$ cat src/rtl/onehot_encode_stage.sv
// One-hot to binary encoder stage with a 2-entry in-order output buffer.
// Ports: clk, rst (sync, active-high); d/in_valid/in_ready input handshake;
// idx/err/out_valid/out_ready output handshake; err_cnt_clr/err_cnt counter.
// Macro ONEHOT_ERR_CNT_EN enables the error counter; otherwise err_cnt = 0.
module onehot_encode_stage (
  input  logic        clk,
  input  logic        rst,
  input  logic [15:0] d,
  input  logic        in_valid,
  output logic        in_ready,
  output logic [3:0]  idx,
  output logic        err,
  output logic        out_valid,
  input  logic        out_ready,
  input  logic        err_cnt_clr,
  output logic [7:0]  err_cnt
);

  typedef enum logic [1:0] {
    EMPTY = 2'd0,
    ONE   = 2'd1,
    TWO   = 2'd2
  } state_t;

  state_t state_q, state_d;

  logic [3:0] enc_idx;
  logic       enc_err;
  logic       accept;
  logic       xfer;
  logic       hd_load;
  logic       hd_sel_in;
  logic       tl_load;

  logic [3:0] hd_idx_q, tl_idx_q;
  logic       hd_err_q, tl_err_q;

  // Downward scan so the lowest set bit wins for multi-hot words.
  always_comb begin
    enc_idx = 4'd0;
    for (int k = 15; k >= 0; k--) begin
      if (d[k]) enc_idx = 4'(k);
    end
    enc_err = (d == 16'd0) ||
              ((d & (d - 16'd1)) != 16'd0);
  end

  // Handshake outputs come from state only.
  assign in_ready  = (state_q != TWO);
  assign out_valid = (state_q != EMPTY);
  assign accept    = in_valid & in_ready;
  assign xfer      = out_valid & out_ready;

  always_ff @(posedge clk) begin
    if (rst) state_q <= EMPTY;
    else     state_q <= state_d;
  end

  always_comb begin
    state_d   = state_q;
    hd_load   = 1'b0;
    hd_sel_in = 1'b0;
    tl_load   = 1'b0;
    case (state_q)
      EMPTY: begin
        if (accept) begin
          state_d   = ONE;
          hd_load   = 1'b1;
          hd_sel_in = 1'b1;
        end
      end
      ONE: begin
        if (accept && xfer) begin
          hd_load   = 1'b1;
          hd_sel_in = 1'b1;
        end else if (accept) begin
          state_d = TWO;
          tl_load = 1'b1;
        end else if (xfer) begin
          state_d = EMPTY;
        end
      end
      TWO: begin
        if (xfer) begin
          state_d = ONE;
          hd_load = 1'b1;
        end
      end
      default: state_d = EMPTY;
    endcase
  end

  always_ff @(posedge clk) begin
    if (rst) begin
      hd_idx_q <= 4'd0;
      hd_err_q <= 1'b0;
      tl_idx_q <= 4'd0;
      tl_err_q <= 1'b0;
    end else begin
      if (hd_load) begin
        hd_idx_q <= hd_sel_in ? enc_idx : tl_idx_q;
        hd_err_q <= hd_sel_in ? enc_err : tl_err_q;
      end
      if (tl_load) begin
        tl_idx_q <= enc_idx;
        tl_err_q <= enc_err;
      end
    end
  end

  assign idx = hd_idx_q;
  assign err = hd_err_q;

`ifdef ONEHOT_ERR_CNT_EN
  logic [7:0] cnt_q;

  // A clear coinciding with an accept still counts that word.
  always_ff @(posedge clk) begin
    if (rst) begin
      cnt_q <= 8'd0;
    end else if (err_cnt_clr) begin
      cnt_q <= {7'd0, accept & enc_err};
    end else if (accept && enc_err &&
                 cnt_q != 8'hFF) begin
      cnt_q <= cnt_q + 8'd1;
    end
  end

  assign err_cnt = cnt_q;
`else
  logic unused_clr;
  assign unused_clr = err_cnt_clr;
  assign err_cnt    = 8'h00;
`endif

endmodule
$ cat config.mk
export PLATFORM = ihp-sg13g2
export DESIGN_NAME = onehot_encode_stage
export DESIGN_NICKNAME = d
export VERILOG_FILES = /design/src/rtl/onehot_encode_stage.sv
export SDC_FILE = /design/constraint.sdc
export NUM_CORES = 1
export LEC_CHECK = 0
export BUFFER_PORTS_ARGS = -buffer_cell sg13g2_buf_2
export CAP_MARGIN = 40
export CORE_AREA = 18 18 81 84
export CTS_CLUSTER_DIAMETER = 40
export DETAILED_ROUTE_END_ITERATION = 8
export DIE_AREA = 0 0 99 102
export GPL_TIMING_DRIVEN = 0
export PLACE_DENSITY = 0.7
export SLEW_MARGIN = 15
export SYNTH_ARGS = -nofsm -noshare
export SYNTH_HDL_FRONTEND = slang
export SYNTH_SLANG_ARGS = --single-unit
export TNS_END_PERCENT = 100
$ cat constraint.sdc
create_clock -name clk -period 1 [get_ports clk]
set_input_delay 0 -clock clk [delete_from_list [all_inputs] [get_ports clk]]
set_output_delay 0 -clock clk [all_outputs]
set_load 0.01 [all_outputs]
* Word level (Yosys, flattened, before mapping)
Index checks and enable logic that the tools add are counted.
** Storage, ports and cells
- Bits of input ports :: 21
- Word-level logic and storage cells :: 54
- Register bits after elaboration :: 12
- Output and inout port bits :: 15
** Cells by class
- Bitwise logic cells :: 3
- Muxes and demuxes :: 31
- Add/sub/neg operators :: 1
- Reductions and logical operators :: 7
- Equal/unequal tests :: 7
** Operators with widths (number)
- $mux W4 :: 17
- $and A16 B16 Y16 :: 1
- $logic_not A16 Y1 :: 1
- $reduce_bool A16 Y1 :: 1
- $sub A16 B1 Y16 const B :: 1
- $mux W2 :: 5
- $ne A2 B2 Y1 const B :: 4
- $mux W1 :: 6
- $pmux W2 S3 :: 1
- $reduce_and A4 Y1 :: 1
- $ne A3 B3 Y1 const B :: 1
- $pmux W1 S3 :: 1
- $and A1 B1 Y1 :: 2
- $eq A2 B1 Y1 const B :: 1
- $eq A2 B2 Y1 const B :: 1
- $logic_not A2 Y1 :: 1
- $pmux W1 S2 :: 1
- $reduce_bool A2 Y1 :: 1
- $logic_and A1 B1 Y1 :: 1
- $logic_or A1 B1 Y1 :: 1

* Longest topological paths before layout
- Depth after elaboration :: 17
- Depth in mapped cells :: 7
- Mapped depth without buffers :: 6

* Worst setup path after synthesis
OpenSTA, ideal clock, no wires.
- Kind :: reg-to-reg
- Start :: register state_q[1]
- End :: register hd_err_q, in the netlist err
- Path slack :: 0.059 ns
- Arrival time :: 0.812 ns
- Library setup time :: 0.129 ns
- Buffers on the path :: 0
- Cell stages (with the launch flop) :: 6
- Cells stage by stage :: dfrbpq_1 nor2b_1 nand2_1 mux2_1 o21ai_1 a21oi_1
** Between the ends
- Cells in the longest elaborated chain, start to end :: 6
** Ends and longest elaborated chain
- start: declaration :: line 25 : state_t state_q, state_d;
- start signal: assignment :: line 56 : else state_q <= state_d;
- $ne A2 B2 Y1 / $reduce_bool A2 Y1 (equally long branches) :: line 49, 50
- $and A1 B1 Y1, on equally long branches :: line 51, 52
- $logic_and A1 B1 Y1 :: line 73 : if (accept && xfer) begin
- $mux W1 :: line 73
- $pmux W1 S2 :: line 64 : case (state_q)
- $mux W1 :: line 102 : hd_err_q <= hd_sel_in ? enc_err : tl_err_q;
- end signal: assignment :: line 102
- end: declaration :: line 36 : logic hd_err_q, tl_err_q;
Several ways; a longest one is shown, not always the timed one.
A chain may end at the register's enable or synchronous reset.

* Worst setup path in the final report
- Start :: register state_q[1]
- End :: register hd_idx_q[1], in the netlist idx[1]
** Between the ends
- Cells in the longest elaborated chain, start to end :: 6
** Ends and longest elaborated chain
- $ne A2 B2 Y1 / $reduce_bool A2 Y1 (equally long branches) :: line 49, 50
- $and A1 B1 Y1, on equally long branches :: line 51, 52
- $logic_and A1 B1 Y1 :: line 73
- $mux W1 :: line 73
- $pmux W1 S2 :: line 64
- $mux W4 :: line 101 : hd_idx_q <= hd_sel_in ? enc_idx : tl_idx_q;
- end signal: assignment :: line 101
- end: declaration :: line 35 : logic [3:0] hd_idx_q, tl_idx_q;
Several ways; a longest one is shown, not always the timed one.

==> impl_metrics.ini <==
[floorplanning]
initial_core_util_pct = 42.22
die_area_um2 = 10100
row_count = 17
boundaryPins = 36
core_um2 = 4010
fp.dieH_um = 102
dieWidth_um = 99
taps = 0

[sta]
tightest_slew_ps = 194.0
finalCriticalPeriod_ps = 940.2
fmax_mhz = 1064
slew_headroom_pct = 92.26
slew_viol_final = 0
skew_ps = 4.846
setup_viol = 0
drv_fanout = 0
finalSetupTns_ps = 0
rsz0062_at_grt = true
hold_viol = 0
min_period_over_period_pct = 94.02

[drt]
via_per_inst = 5.500
first_pass_iters = 4
vias = 1034
drt-wirelength-per-cell_um = 19.67
drc_errors = 0
detail-route-antenna-nets = 0
wirelength_um = 3698
drt_iter0_drc = 59

[final_layout]
drive_gt1_share_pct = 21.81
nNetsFinal = 211
synthToLayoutAreaGrowth_pct = 31.30
antennaDiodeCount = 0
layout.cell_area.non_filler_um2 = 2223

[global_routing]
grt_overflow = 0
grt_util_all_layers_pct = 5.131
grt_max_degree = 9
grt_pass1_wl_um = 5824
grt_pass1_vias = 1029
antenna_found_initial = 0

[synthesis]
synth.area.top_cells = dfrbpq_1 (35%), o21ai_1 (9.6%), a21oi_1 (8.6%)
synth_common_cells = o21ai_1 (18), nor2_1 (17), a21oi_1 (16), dfrbpq_1 (12), nand2_1 (11)
synth.avg_cell_area_um2 = 12.92
netlist_area_um2 = 1693
yosysMostFrequentCell = o21ai_1
yosysSeqAreaShare_pct = 34.73
yosysTopAreaCell = dfrbpq_1
synth-main-ff-cell = dfrbpq_1
synth_top_area_share_pct = 34.73
synthCells = 131
ys_types = 26
ys_seq_elements = 12
yosys_warnings = 1

[setup_path]
crit_required_ps = 1050
critPathKind = reg2reg
cp-start-kind = register
end_kind = register
path_max_fanout = 6
critPathArrivalTime_ps = 990
worst_r2r_path_depth = 5

[power_and_ir_drop]
power.density_nw_per_um2 = 463.4
p_leak_nw = 118.0
ir_drop_uv = 2610

[placed_design]
routabilityCongestion = 0.5740
io_buffer_count = 26
dp_hpwl_um = 2875
place_area_um2 = 2067

[run_status]
status = finished, final reports clean

[hold_path]
whs_path_depth = 4
holdCritPathClass = in2reg

[clock_tree]
cts_root_buf = buf_2
cts.clk_slew.worst_paths_ps = 70
ctsHtreeMaxLevel = 1
clk_latency_ps = 170
cts_tree = built
clock_path_buffers = 2
clock-sinks = 12
cts_buffers = 3

[flow_run]
cap_violations = 0
worst paths after layout:
path	from	to	slack, ps
worst min-delay path	d[1]	tl_idx_q[1]	80
worst max-delay path	state_q[1]	idx[1]	60
worst max register to register	state_q[1]	idx[1]	60
worst min register to register	tl_idx_q[3]	tl_idx_q[3]	310
per-stage QoR:
stage	power, mW	hold slack, ps	cells	util, %	setup WS, ps
CTS	1.022	80.22	183	53.85	26.79
finish	1.030	83.06	188	55.43	59.82
global route	1.075	102.4	188	55.43	-30.89
floorplan	0.7832	52.72	149	-	58.63
global placement	0.8553	162.6	175	51.36	-116.5
detailed placement	0.8614	168.4	176	51.54	-136.3
registers in the layout, summed over array words and instances (netlist names):
register	flops
idx	4
tl_idx_q	4
state_q	2
err	1
tl_err_q	1
metal layers:
layer | wire length, µm | GRT usage, %
Metal5 | 0 | 0
Metal4 | 82 | 0
Metal3 | 1724 | 8.361
Metal2 | 1890 | 12.55
cell type report:
cell class / instances / area (µm²)
sequential: 12 / 591.5
timing repair buffer: 36 / 350.2
clock buffer: 3 / 27.22
fill: 244 / 1787
buffer: 9 / 65.32
multi-input combinational: 101 / 1005
inverter: 7 / 38.10
tie: 20 / 145.2
repair_timing:
action,CTS,global route
pin swaps,0,3
setup buffers,2,5
endpoints found under the setup margin,9,9
hold buffers,2,0
endpoints found under the hold margin,5,0
resized for setup,5,3
layout by cell type, fill, tap and decap left out, types with 3 or more instances in the layout:
master    instances
nand2b_1          3
dfrbpq_1         10
nor3_1            3
tielo             8
a21oi_1          16
tiehi            12
o21ai_1          18
nor2_1           16
nor4_1            3
nand3_1           3
or2_1             4
inv_1             7
mux2_1            4
nor4_2            3
a22oi_1           3
nand2_1          10
buf_2            29
buf_1            15
logic make-up after synthesis:
family	after synthesis	share of synthesized area, %
compound gates	38	21.00
simple gates	58	32.16
xor+xnor	1	0.8575
flops	12	34.73
other cells	2	0.8575
buf+inv	16	6.110
mux	4	4.288
report_power, final:
group | internal, mW | switching [mW]
clock network | 0.0601 | 0.0984
logic | 0.0850 | 0.107
registers | 0.670 | 0.00906
worst max-delay path, stage by stage (launching register included):
cell and delay [ps]:
dfrbpq_2 230, nor2b_2 150, nand2_2 130, mux2_1 170, o21ai_1 70, a21oi_1 70
Power figures use the tool's default switching activity.
